<file path="config.mk">
export PLATFORM = asap7
export DESIGN_NAME = fifo_stream_reader_flat
export DESIGN_NICKNAME = d
export VERILOG_FILES = /design/src/rtl/fifo_stream_reader_pkg.sv /design/src/rtl/fifo_stream_reader_if.sv /design/src/rtl/fifo_stream_reader_skid.sv /design/src/rtl/fifo_stream_reader.sv /design/src/flat_wrapper.sv
export SDC_FILE = /design/constraint.sdc
export NUM_CORES = 1
export LEC_CHECK = 0
export BUFFER_PORTS_ARGS = -buffer_cell BUFx2_ASAP7_75t_R
export CORE_MARGIN = 1
export CORE_UTILIZATION = 40
export CORNER = WC
export CTS_CLUSTER_DIAMETER = 50
export DETAILED_ROUTE_END_ITERATION = 8
export PLACE_DENSITY_LB_ADDON = 0.2
export REMOVE_ABC_BUFFERS = 1
export SYNTH_ARGS = -nofsm -noshare
export SYNTH_HDL_FRONTEND = slang
export SYNTH_SLANG_ARGS = --single-unit
</file>
<file path="constraint.sdc">
# times in ps, capacitances in fF
create_clock -name receiver_clock -period 870 [get_ports receiver_clock]
set_clock_uncertainty 20 [all_clocks]
set_input_delay 43.5 -clock receiver_clock [delete_from_list [all_inputs] [get_ports receiver_clock]]
set_output_delay 43.5 -clock receiver_clock [all_outputs]
set_load 2 [all_outputs]
</file>
<file path="src/rtl/fifo_stream_reader_pkg.sv">
// fifo_reader_pkg: shared types and widths for the fifo stream reader.
package fifo_reader_pkg;
  typedef enum logic {IDLE, DRAIN} reader_state_t;
  localparam int WORD_COUNT_WIDTH  = 32;
  localparam int ERROR_COUNT_WIDTH = 16;
endpackage

</file>
<file path="src/rtl/fifo_stream_reader_if.sv">
// fifo_stream_reader_if: fifo read port plus outgoing valid/ready stream.
interface fifo_stream_reader_if #(
  parameter int DATA_WIDTH    = 16,
  parameter int POINTER_WIDTH = 8
);
  logic [POINTER_WIDTH-1:0] data_out_used;
  logic [DATA_WIDTH-1:0]    data_out;
  logic                     data_out_acknowledge;
  logic                     stream_valid;
  logic                     stream_ready;
  logic [DATA_WIDTH-1:0]    stream_data;
  modport master (
    input  data_out_used, data_out, stream_ready,
    output data_out_acknowledge, stream_valid, stream_data
  );
  modport slave (
    output data_out_used, data_out, stream_ready,
    input  data_out_acknowledge, stream_valid, stream_data
  );
endinterface

</file>
<file path="src/rtl/fifo_stream_reader_skid.sv">
// stream_skid_buffer: 2-entry in-order buffer; caller never pushes when full.
module stream_skid_buffer #(
  parameter int DATA_WIDTH = 16
) (
  input  logic                  clk,
  input  logic                  rst_n,
  input  logic                  push,
  input  logic [DATA_WIDTH-1:0] push_data,
  input  logic                  pop,
  output logic [1:0]            count,
  output logic [DATA_WIDTH-1:0] head
);
  logic [DATA_WIDTH-1:0] r_mem [2];
  logic                  r_rd;
  logic [1:0]            r_count;
  logic                  w_wr;
  // write slot is the one after the oldest entry when one word is held
  assign w_wr  = r_rd ^ r_count[0];
  assign count = r_count;
  assign head  = r_mem[r_rd];
  always_ff @(posedge clk or negedge rst_n) begin
    if (!rst_n) begin
      r_mem[0] <= '0;
      r_mem[1] <= '0;
      r_rd     <= 1'b0;
      r_count  <= 2'd0;
    end else begin
      if (push) r_mem[w_wr] <= push_data;
      if (pop) r_rd <= ~r_rd;
      r_count <= r_count + 2'(push) - 2'(pop);
    end
  end
endmodule

</file>
<file path="src/rtl/fifo_stream_reader.sv">
// fifo_stream_reader: burst-drains the fifo read port into a registered stream
// and checks that drained words form a +1 sequence.
module fifo_stream_reader
  import fifo_reader_pkg::*;
#(
  parameter int DATA_WIDTH      = 16,
  parameter int POINTER_WIDTH   = 8,
  parameter int BURST_THRESHOLD = 16,
  parameter bit CHECK_SEQUENCE  = 1
) (
  input  logic                         receiver_clock,
  input  logic                         receiver_reset_n,
  fifo_stream_reader_if.master         bus,
  input  logic                         flush,
  output logic [WORD_COUNT_WIDTH-1:0]  word_count,
  output logic                         sequence_error,
  output logic [ERROR_COUNT_WIDTH-1:0] error_count
);
  reader_state_t                r_state;
  reader_state_t                w_next;
  logic                         w_ack;
  logic                         w_pop;
  logic                         w_empty;
  logic [1:0]                   w_count;
  logic [WORD_COUNT_WIDTH-1:0]  r_word_count;
  assign w_empty = bus.data_out_used == '0;
  assign w_pop   = (w_count != 2'd0) && bus.stream_ready;
  // threshold only matters from IDLE; once draining, run until the fifo is empty
  always_comb begin
    w_next = r_state;
    w_ack  = 1'b0;
    w_next = (r_state == IDLE)
           ? ((bus.data_out_used >= POINTER_WIDTH'(BURST_THRESHOLD) || flush) ? DRAIN : IDLE)
           : ((w_empty && !flush) ? IDLE : DRAIN);
    w_ack  = (r_state == DRAIN) && !w_empty && (w_count < 2'd2);
  end
  always_ff @(posedge receiver_clock or negedge receiver_reset_n) begin
    if (!receiver_reset_n) begin
      r_state      <= IDLE;
      r_word_count <= '0;
    end else begin
      r_state      <= w_next;
      r_word_count <= r_word_count + WORD_COUNT_WIDTH'(w_ack);
    end
  end
  stream_skid_buffer #(.DATA_WIDTH(DATA_WIDTH)) u_buf (
    .clk       (receiver_clock),
    .rst_n     (receiver_reset_n),
    .push      (w_ack),
    .push_data (bus.data_out),
    .pop       (w_pop),
    .count     (w_count),
    .head      (bus.stream_data)
  );
  assign bus.data_out_acknowledge = w_ack;
  assign bus.stream_valid         = w_count != 2'd0;
  assign word_count               = r_word_count;
  if (CHECK_SEQUENCE) begin : g_chk
    logic                         r_primed;
    logic [DATA_WIDTH-1:0]        r_last;
    logic                         r_err;
    logic [ERROR_COUNT_WIDTH-1:0] r_err_count;
    logic [DATA_WIDTH-1:0]        w_expect;
    assign w_expect = r_last + DATA_WIDTH'(1);
    always_ff @(posedge receiver_clock or negedge receiver_reset_n) begin
      if (!receiver_reset_n) begin
        r_primed    <= 1'b0;
        r_last      <= '0;
        r_err       <= 1'b0;
        r_err_count <= '0;
      end else if (w_ack) begin
        r_last   <= bus.data_out;
        r_primed <= 1'b1;
        if (r_primed && bus.data_out != w_expect) begin
          r_err       <= 1'b1;
          r_err_count <= (&r_err_count) ? r_err_count : r_err_count + ERROR_COUNT_WIDTH'(1);
        end
      end
    end
    assign sequence_error = r_err;
    assign error_count    = r_err_count;
  end else begin : g_nochk
    assign sequence_error = 1'b0;
    assign error_count    = '0;
  end
endmodule
</file>
<file path="src/flat_wrapper.sv">
// flat-port wrapper written by rule: the top's interface ports become plain ports
module fifo_stream_reader_flat import fifo_reader_pkg::*;
#(
  parameter int DATA_WIDTH      = 16,
  parameter int POINTER_WIDTH   = 8,
  parameter int BURST_THRESHOLD = 16,
  parameter bit CHECK_SEQUENCE  = 1
)
  (receiver_clock, receiver_reset_n, flush, word_count, sequence_error, error_count, bus_data_out_used, bus_data_out, bus_stream_ready, bus_data_out_acknowledge, bus_stream_valid, bus_stream_data);
  fifo_stream_reader_if #(.DATA_WIDTH(DATA_WIDTH), .POINTER_WIDTH(POINTER_WIDTH)) bus_i ();
  input  logic receiver_clock;
  input  logic receiver_reset_n;
  input  logic flush;
  output logic [WORD_COUNT_WIDTH-1:0] word_count;
  output logic sequence_error;
  output logic [ERROR_COUNT_WIDTH-1:0] error_count;
  input wire logic [$bits(bus_i.data_out_used)-1:0] bus_data_out_used;
  input wire logic [$bits(bus_i.data_out)-1:0] bus_data_out;
  input wire logic [$bits(bus_i.stream_ready)-1:0] bus_stream_ready;
  output wire logic [$bits(bus_i.data_out_acknowledge)-1:0] bus_data_out_acknowledge;
  output wire logic [$bits(bus_i.stream_valid)-1:0] bus_stream_valid;
  output wire logic [$bits(bus_i.stream_data)-1:0] bus_stream_data;
  assign bus_i.data_out_used = bus_data_out_used;
  assign bus_i.data_out = bus_data_out;
  assign bus_i.stream_ready = bus_stream_ready;
  assign bus_data_out_acknowledge = bus_i.data_out_acknowledge;
  assign bus_stream_valid = bus_i.stream_valid;
  assign bus_stream_data = bus_i.stream_data;
  fifo_stream_reader #(.DATA_WIDTH(DATA_WIDTH), .POINTER_WIDTH(POINTER_WIDTH), .BURST_THRESHOLD(BURST_THRESHOLD), .CHECK_SEQUENCE(CHECK_SEQUENCE)) u_core (.receiver_clock(receiver_clock), .receiver_reset_n(receiver_reset_n), .bus(bus_i), .flush(flush), .word_count(word_count), .sequence_error(sequence_error), .error_count(error_count));
endmodule
</file>
==> results of run 1 <==
-- state kept, by name (all words and copies together) (netlist names) --
signal	cells
u_core.error_count	16
u_core.g_chk.r_last	16
u_core.g_chk.r_primed	1
u_core.r_state	1
u_core.sequence_error	1
u_core.u_buf.count	2
u_core.u_buf.r_mem	32
u_core.u_buf.r_rd	1
u_core.word_count	32
-- cell usage after synthesis, types with 2 or more instances --
| cell type | number | area share |
|---|---|---|
| XOR2x2 | 7 | 0.014 |
| BUFx2 | 17 | 0.016 |
| OA21x2 | 20 | 0.026 |
| AO221x1 | 2 | 0.0037 |
| NAND3x1 | 2 | 0.0041 |
| AOI21x1 | 5 | 0.0075 |
| OR4x1 | 17 | 0.022 |
| INVx1 | 75 | 0.042 |
| AND3x1 | 6 | 0.0067 |
| NOR2x1 | 61 | 0.069 |
| OR3x1 | 29 | 0.033 |
| OA211x2 | 3 | 0.0045 |
| NAND2x1 | 21 | 0.024 |
| XNOR2x1 | 6 | 0.013 |
| AND2x2 | 9 | 0.010 |
| AO21x1 | 54 | 0.061 |
| OAI21x1 | 9 | 0.013 |
| XNOR2x2 | 46 | 0.095 |
| DFFASRHQNx1 | 102 | 0.50 |
| OR5x1 | 5 | 0.0075 |
| AND4x1 | 3 | 0.0039 |
| AND3x2 | 3 | 0.0039 |
| OR2x2 | 8 | 0.0090 |
-- per-stage QoR --
stage | std cells | power (W) | hold slack, ps | util | cell area [um^2]
floorplan | 601 | 0.0003901 | -4.748 | - | 80.82
global placement | 802 | 0.0004412 | 62.08 | 0.4765 | 91.07
detailed placement | 802 | 0.0004450 | 62.56 | 0.4765 | 91.07
CTS | 855 | 0.0005021 | 0.6646 | 0.4994 | 95.43
global route | 857 | 0.0005212 | 0.8492 | 0.5001 | 95.57
finish | 857 | 0.0004985 | 2.810 | 0.5001 | 95.57
-- worst reg2reg max path, stage by stage, from the launching register on --
cell and delay [ps]:
DFFASRHQNx1 137, OR4x1 75, BUFx2 55, OR3x1 55
XNOR2x2 44, AO32x1 46, OR5x1 75, OA211x2 84
AND5x1 63, XNOR2x2 43
-- per-layer routing --
layer / wire length (um) / global-route usage / vias up
M7: 0 / 0 / -
M6: 0 / 0 / 0
M5: 54 / 0.02687 / 0
M4: 144 / 0.02477 / 62
M3: 711 / 0.1431 / 300
M2: 569 / 0.1717 / 2914
M1: - / - / 2027
-- placed cells by master, fill, tap and decap left out, types with 3 or more instances in the layout --
cell,count
OR4x1,17
XNOR2x2,46
NOR2x1,61
AND3x2,3
AND2x2,9
OA211x2,3
INVx1,74
BUFx2,140
OR5x1,5
OAI21x1,9
XNOR2x1,6
TIEHIx1,102
BUFx4,10
OR2x2,8
AND4x1,3
AND3x1,6
OR3x1,29
AOI21x1,5
NAND2x1,21
OA21x2,20
AO21x1,54
DFFASRHQNx1,102
XOR2x2,7
-- layout make-up --
| class | count | area [um^2] | share of cell area |
|---|---|---|---|
| clock buffers | 13 | 1.341 | 0.01404 |
| tie cells | 102 | 4.461 | 0.04668 |
| clock inverters | 1 | 0.07290 | 0.0007628 |
| well taps | 102 | 2.974 | 0.03112 |
| inverters | 75 | 3.295 | 0.03448 |
| repair buffers | 140 | 10.35 | 0.1083 |
| multi-input cells | 322 | 34.41 | 0.3600 |
| flip-flops and latches | 102 | 38.67 | 0.4046 |
-- cells by family (layout without fill, tap and decap cells) --
logic type / after synthesis / count (layout)
AOI/OAI and AO/OA: 97 / 97
xor gates and xnor gates: 59 / 59
buffers and inverters: 94 / 229
DFF: 102 / 102
other: 1 / 102
and+or+nand+nor: 166 / 166
-- power breakdown --
group	switching (W)	total, W	internal [W]
clock network	0.0000332	0.0000546	0.0000214
logic	0.000124	0.000251	0.000126
registers	0.0000390	0.000193	0.000154
total	0.000196	0.000498	0.000301
-- how the worst max path moves through the flow --
stage                           start                endpoint  slack, ps  cells past startpoint
3_3_place_gp   u_core.g_chk.r_last[2]  u_core.error_count[13]        163                      9
2_1_floorplan          u_core.r_state   u_core.word_count[29]          8                     10
6_report       u_core.g_chk.r_last[2]  u_core.error_count[13]        148                      9
4_1_cts        u_core.g_chk.r_last[2]  u_core.error_count[13]        149                      9
5_1_grt        u_core.g_chk.r_last[2]  u_core.error_count[13]        128                      9
3_5_place_dp   u_core.g_chk.r_last[2]  u_core.error_count[13]        154                      9
-- timing repair --
item	4_1_cts	5_1_grt
endpoints found under the setup margin	0	0
endpoints found under the hold margin	103	1
hold buffers	39	2
==> flow_summary_export.csv, run 1 <==
group,metric,value,unit
detailed_routing,wl,1480,um
clock_tree,numCtsBuffers,9,
synthesis,async_reset_ff_frac,1.000,
floorplan,core.rowCount,51,
clock_tree,cts_max_level,3,
sta,post-route-period-util,0.8299,
synthesis,synth-simple-area-share,0.1958,
synthesis,synth.distinct_cells,32,
detailed_routing,drtIter0Drc,133,
sta,max_freq,1385,MHz
worst_setup_path,path_common_cell,"XNOR2x2",
sta,rsz0062_at_grt,"false",
layout,drive_above_1_share,0.3325,
worst_setup_path,critical_path_buf_inv_count,1,
worst_setup_path,reg2reg_from,"u_core.g_chk.r_last[2]",
clock_tree,cts_sinks,102,
global_route,grt_use_total,0.07440,
synthesis,synth-xor-area-share,0.1226,
floorplan,io_pins,95,
worst_setup_path,crit_chain,"OR4x1, BUFx2, OR3x1, XNOR2x2, AO32x1, OR5x1, OA211x2, AND5x1, XNOR2x2",
worst_setup_path,reg2reg_slack,148,ps
worst_setup_path,r2r_cells,9,
floorplan,die_y,15.96,um
detailed_routing,ant_nets,0,
detailed_routing,firstDrtPassIters,6,
sta,finalSetupTns,0,ps
sta,hold_viol,0,
clock_tree,root_buffer,"BUFx4",
floorplan,core_area,191.1,um^2
synthesis,synth_adder_area_share,0,
layout,syn_to_final_growth,22.68,%
status,outcome,"finished clean",
floorplan,start_util,0.4076,
synthesis,synthCells,519,
power_and_ir_drop,p_leak,879.7,nW
worst_setup_path,path_delay_family,"simple AND/OR/NAND/NOR gates",
worst_setup_path,endpoint_kind,"flop",
worst_setup_path,r2r_end,"u_core.error_count[13]",
worst_setup_path,required,920,ps
placed_design,gp_congestion,0.5350,
sta,setup_slack,148.0,ps
placed_design,io_buffers,94,
sta,tightest_slew,242.7,ps
floorplan,dieWidth,15.96,um
power_and_ir_drop,ir_drop,1.517,mV
worst_setup_path,crit_fanout,14,
synthesis,synth_comb_area_leader,"simple AND/OR/NAND/NOR gates",
job,drv_cap,0,
layout,finalNetCount,780,
worst_setup_path,worstPathArrival,772,ps
global_route,grt_pass1_vias,5142,
detailed_routing,avgViaCountPerCell,6.188,
floorplan,dieArea,254.6,um^2
placed_design,dp_slack,154.3,ps
worst_setup_path,crit_slowest_cell,"DFFASRHQNx1",
synthesis,synth_compound_gate_area_share,0.1233,
global_route,grt_overflow_total,0,
hold_path,min-delay-path-class,"in -> async",
synthesis,ys_ff_latch,102,
global_route,grt_max_degree,53,
worst_setup_path,start_kind,"flop",
layout,final.fill_count,991,
worst_setup_path,path_class,"reg -> reg",
sta,min_period,722.0,ps
detailed_routing,vias,5303,
placed_design,dp_hpwl,1049,um
detailed_routing,drc,0,
clock_tree,clk_latency,97,ps
sta,drv_slew,0,
clock_tree,cts_buffer_depth,2,
synthesis,yosysWarnings,1,
layout,num_antenna_cells,0,
clock_tree,clkTransAtPathRegs,41,ps
synthesis,synth_area_per_cell,0.1501,um^2
global_route,grt_pass1_wl,2439,um
clock_tree,cts_tree,"done",
synthesis,synthFlopType,"DFFASRHQNx1",
synthesis,seq_area_frac_synth,0.4964,
synthesis,mappedNetlistArea,77.90,um^2
sta,setup_viol_count_final,0,
power_and_ir_drop,powerDensity,5216,mW/mm^2
sta,relSlewSlack,0.2416,
worst_setup_path,slowest_delay,137,ps
clock_tree,postCtsSetupRepairBufs,0,
detailed_routing,avgRoutedWirePerCell,1.727,um
No activity file was read; power rests on OpenSTA's default activity.
==> inputs of run 2 (changes only) <==
==> constraint.sdc (replaced) <==
# times in ps, capacitances in fF
create_clock -name receiver_clock -period 719 [get_ports receiver_clock]
set_clock_uncertainty 20 [all_clocks]
set_input_delay 35.95 -clock receiver_clock [delete_from_list [all_inputs] [get_ports receiver_clock]]
set_output_delay 35.95 -clock receiver_clock [all_outputs]
set_load 2 [all_outputs]
==> flow_summary_export.csv, run 2 (same netlist as run 1, synthesis figures left out) <==
group,metric,value,unit
sta,hold_viol,0,
clock_tree,numCtsBuffers,9,
global_route,grt_overflow_total,0,
power_and_ir_drop,powerDensity,6379,mW/mm^2
worst_setup_path,path_common_cell,"XNOR2x2",
hold_path,min-delay-path-class,"in -> async",
layout,drive_above_1_share,0.3429,
worst_setup_path,crit_slowest_cell,"DFFASRHQNx1",
worst_setup_path,r2r_cells,9,
detailed_routing,m4_length,119,um
placed_design,gp_congestion,0.5345,
worst_setup_path,path_delay_family,"simple AND/OR/NAND/NOR gates",
global_route,grt_pass1_wl,2454,um
sta,rsz0062_at_grt,"false",
sta,post-route-period-util,0.9684,
placed_design,dp_hpwl,1068,um
floorplan,core.rowCount,51,
detailed_routing,wl_m2,593,um
worst_setup_path,start_kind,"flop",
sta,timing.hold.ws,4.959,ps
clock_tree,clkTransAtPathRegs,44,ps
worst_setup_path,reg2reg_slack,23,ps
worst_setup_path,slowest_delay,117,ps
placed_design,io_buffers,94,
detailed_routing,avgViaCountPerCell,6.213,
clock_tree,postCtsSetupRepairBufs,0,
worst_setup_path,required,768,ps
clock_tree,cts_buffer_depth,2,
floorplan,io_pins,95,
worst_setup_path,r2r_end,"u_core.error_count[13]",
layout,num_antenna_cells,0,
worst_setup_path,critical_path_buf_inv_count,1,
floorplan,start_util,0.4076,
floorplan,core_area,191.1,um^2
power_and_ir_drop,total_power,0.0006170,W
worst_setup_path,path_class,"reg -> reg",
detailed_routing,highest_layer,"M5",
layout,mostFrequentLayoutCells,"BUFx2, DFFASRHQNx1, TIEHIx1",
clock_tree,root_buffer,"BUFx4",
floorplan,dieArea,254.6,um^2
sta,min_period,696.3,ps
layout,layout_commonest_cell,"BUFx2",
sta,setup_viol_count_final,0,
layout,utilization,0.5061,
detailed_routing,vias,5399,
power_and_ir_drop,ir_drop,2.199,mV
status,outcome,"finished clean",
worst_setup_path,worstPathArrival,745,ps
global_route,grt_pass1_vias,5297,
detailed_routing,wl,1502,um
job,drv_cap,0,
worst_setup_path,endpoint_kind,"flop",
sta,max_freq,1436,MHz
clock_tree,clk_latency,96,ps
worst_setup_path,crit_chain,"OR4x1, BUFx2, OR3x1, XNOR2x2, AO32x1, OR5x1, OA211x2, AND5x1, XNOR2x2",
detailed_routing,firstDrtPassIters,3,
global_route,grt_use_total,0.07493,
floorplan,dieWidth,15.96,um
sta,finalSetupTns,0,ps
detailed_routing,ant_nets,0,
sta,relSlewSlack,0.4571,
sta,tightest_slew,173.7,ps
clock_tree,cts_sinks,102,
layout,fin_area,96.72,um^2
layout,finalNetCount,790,
worst_setup_path,crit_fanout,14,
layout,syn_to_final_growth,24.16,%
clock_tree,cts_tree,"done",
sta,drv_slew,0,
worst_setup_path,reg2reg_from,"u_core.g_chk.r_last[3]",
floorplan,die_y,15.96,um
clock_tree,postCtsHoldBufs,41,
detailed_routing,drc,0,
detailed_routing,drtIter0Drc,100,
detailed_routing,route.m3.wl,739,um
detailed_routing,avgRoutedWirePerCell,1.728,um
clock_tree,cts_max_level,3,
power_and_ir_drop,p_leak,900.4,nW
global_route,grt_max_degree,52,
placed_design,postPlaceCellArea,91.87,um^2
run 2: layer usage:
layer,global-route usage,vias to the layer above
M1,-,2047
M2,0.1651,3029
M3,0.1547,258
M4,0.02603,65
M5,0.02015,0
M6,0,0
M7,0,-
run 2: how the worst max path moves through the flow:
stage	startpoint	endpoint	slack (ps)	cells after the start
after floorplan	u_core.r_state	u_core.word_count[29]	-143	10
after global placement	u_core.g_chk.r_last[3]	u_core.error_count[13]	37	9
after detailed placement	u_core.g_chk.r_last[3]	u_core.error_count[13]	27	9
after CTS	u_core.g_chk.r_last[3]	u_core.error_count[13]	19	9
after global routing	u_core.g_chk.r_last[3]	u_core.error_count[13]	6	9
final	u_core.g_chk.r_last[3]	u_core.error_count[13]	23	9
run 2: where the power goes:
part	internal, W	total [W]	switching [W]
combinational	0.000159	0.000319	0.000159
sequential	0.000186	0.000226	0.0000398
clock	0.0000302	0.0000724	0.0000421
total	0.000375	0.000617	0.000241
run 2: per-stage QoR:
stage / std cells / setup slack [ps]
6_report: 869 / 22.72
5_1_grt: 869 / 6.440
4_1_cts: 868 / 19.42
3_5_place_dp: 811 / 27.14
3_3_place_gp: 811 / 37.31
2_1_floorplan: 601 / -142.9
run 2: cell type report:
cell class	instances	area [um^2]
clock buffer	14	1.516
clock inverter	2	0.1750
timing repair buffer	150	11.23
fill	1029	94.38
tap	102	2.974
inverter	75	3.295
tie	102	4.461
sequential	102	38.67
multi-input combinational	322	34.41
run 2: worst reg2reg max path, delay by kind of cell (launching register included):
kind / cells / stage delay, ps
and+or+nand+nor: 4 / 260
xor gates and xnor gates: 2 / 86
AOI/OAI and AO/OA: 2 / 132
buffers and inverters: 1 / 55
DFF: 1 / 117
==> inputs of run 3 (changes only) <==
--- a/config.mk
+++ b/config.mk
@@ -7,7 +7,7 @@
 export LEC_CHECK = 0
 export BUFFER_PORTS_ARGS = -buffer_cell BUFx2_ASAP7_75t_R
 export CORE_MARGIN = 1
-export CORE_UTILIZATION = 40
+export CORE_UTILIZATION = 30
 export CORNER = WC
 export CTS_CLUSTER_DIAMETER = 50
 export DETAILED_ROUTE_END_ITERATION = 8
==> flow_summary_export.csv, run 3 (same netlist as run 1, synthesis figures left out) <==
group,metric,value,unit
sta,relSlewSlack,0.2722,
layout,finalNetCount,794,
detailed_routing,ant_nets,0,
layout,drive_above_1_share,0.3446,
layout,fin_area,97.12,um^2
clock_tree,root_buffer,"BUFx4",
worst_setup_path,path_class,"reg -> reg",
power_and_ir_drop,p_leak,895.5,nW
global_route,grt_use_total,0.05913,
status,outcome,"finished clean",
worst_setup_path,start_kind,"flop",
worst_setup_path,endpoint_kind,"flop",
detailed_routing,drtIter0Drc,149,
sta,rsz0062_at_grt,"false",
worst_setup_path,worstSetupStartpoint,"u_core.g_chk.r_last[4]",
detailed_routing,drc,0,
placed_design,io_buffers,94,
clock_tree,cts_tree,"done",
clock_tree,cts_buffer_depth,2,
placed_design,dp_hpwl,1097,um
floorplan,dieWidth,18.11,um
placed_design,dp_cells,827,
worst_setup_path,required,767,ps
power_and_ir_drop,powerDensity,6285,mW/mm^2
worst_setup_path,reg2reg_slack,31,ps
detailed_routing,avgViaCountPerCell,6.014,
power_and_ir_drop,ir_drop,1.852,mV
sta,min_period,687.7,ps
clock_tree,clk_latency,97,ps
detailed_routing,avgRoutedWirePerCell,1.752,um
worst_setup_path,worstPathArrival,735,ps
worst_setup_path,r2r_cells,8,
clock_tree,cts_sinks,102,
worst_setup_path,crit_fanout,14,
job,drv_cap,0,
placed_design,postPlaceCellArea,92.25,um^2
worst_setup_path,crit_end,"u_core.error_count[13]",
layout,syn_to_final_growth,24.67,%
layout,layout_commonest_cell,"BUFx2",
sta,drv_slew,0,
global_route,grt_overflow_total,0,
detailed_routing,wl,1554,um
hold_path,min-delay-path-class,"in -> reg",
layout,mostFrequentLayoutCells,"BUFx2, DFFASRHQNx1, TIEHIx1",
layout,num_antenna_cells,0,
floorplan,core_area,255.5,um^2
floorplan,start_util,0.3049,
placed_design,gp_congestion,0.5297,
floorplan,dieArea,328.1,um^2
floorplan,io_pins,95,
detailed_routing,vias,5334,
global_route,grt_pass1_wl,2521,um
global_route,grt_pass1_vias,5216,
sta,setup_viol_count_final,0,
detailed_routing,firstDrtPassIters,3,
clock_tree,numCtsBuffers,9,
worst_setup_path,r2r_end,"u_core.error_count[13]",
floorplan,die_y,18.11,um
global_route,grt_max_degree,60,
sta,tightest_slew,232.9,ps
clock_tree,cts_max_level,3,
floorplan,core.rowCount,59,
clock_tree,clkTransAtPathRegs,44,ps
sta,post-route-period-util,0.9565,
sta,hold_viol,0,
sta,max_freq,1454,MHz
worst_setup_path,reg2reg_from,"u_core.g_chk.r_last[4]",
layout,fin_cells,887,
run 3: cell count changes in the layout (fill, tap and decap cells not counted), sizes merged:
cell	before	now
BUF	164	165
INV	77	78
run 3: routing by layer:
metal,wire (um),up-vias,track usage
M7,0,-,0
M6,0,0,0
M5,52,0,0.01681
M4,106,61,0.02288
M3,743,209,0.1174
M2,652,3007,0.1331
M1,-,2057,-
run 3: layout make-up:
cell class | count | area, um^2
clock inverter | 3 | 0.2479
clock buffer | 11 | 1.196
sequential | 102 | 38.67
fill | 1313 | 158.4
inverter | 75 | 3.295
timing repair buffer | 154 | 11.40
tap | 118 | 3.441
tie | 102 | 4.461
multi-input combinational | 322 | 34.41
run 3: worst min path at each step:
stage / startpoint / endpoint / slack (ps) / depth (start not counted)
6_report: bus_data_out[12] / u_core.u_buf.r_mem[12] / 5 / 4
5_1_grt: bus_data_out[14] / u_core.u_buf.r_mem[14] / 0.01 / 4
4_1_cts: bus_data_out[12] / u_core.g_chk.r_last[12] / 1 / 4
3_5_place_dp: receiver_reset_n / u_core.u_buf.r_mem[29] / 60 / 1
3_3_place_gp: receiver_reset_n / u_core.u_buf.r_mem[13] / 58 / 1
2_1_floorplan: receiver_reset_n / u_core.error_count[0] / -12 / 0
run 3: power breakdown:
group / total (W) / internal (W) / switching (W)
sequential: 0.000225 / 0.000186 / 0.0000387
combinational: 0.000319 / 0.000159 / 0.000159
clock: 0.0000673 / 0.0000250 / 0.0000422
run 3: metrics by stage:
step / hold WS [ps] / power, W / utilization / setup WS (ps) / setup TNS [ps]
3_3_place_gp: 58.46 / 0.0005411 / 0.3611 / 34.77 / 0
3_5_place_dp: 60.26 / 0.0005451 / 0.3611 / 27.65 / 0
2_1_floorplan: -12.30 / 0.0004719 / - / -142.9 / -752.5
5_1_grt: 0.01452 / 0.0006406 / 0.3801 / 14.91 / 0
4_1_cts: 1.331 / 0.0006173 / 0.3790 / 17.83 / 0
6_report: 5.124 / 0.0006104 / 0.3801 / 31.27 / 0
run 3: repair_timing:
action,CTS,global route
hold buffers,42,3
setup buffers,0,1
setup endpoints to repair,0,1
endpoints found under the hold margin,94,5
run 3: worst max-delay path, cell delays in order (launching register included):
cell and delay [ps]:
DFFASRHQNx1 118, OR4x1 69, OR3x1 66, OR4x1 75, OA21x2 43, OR5x1 80
OA211x2 86, AND5x1 59, XNOR2x2 43
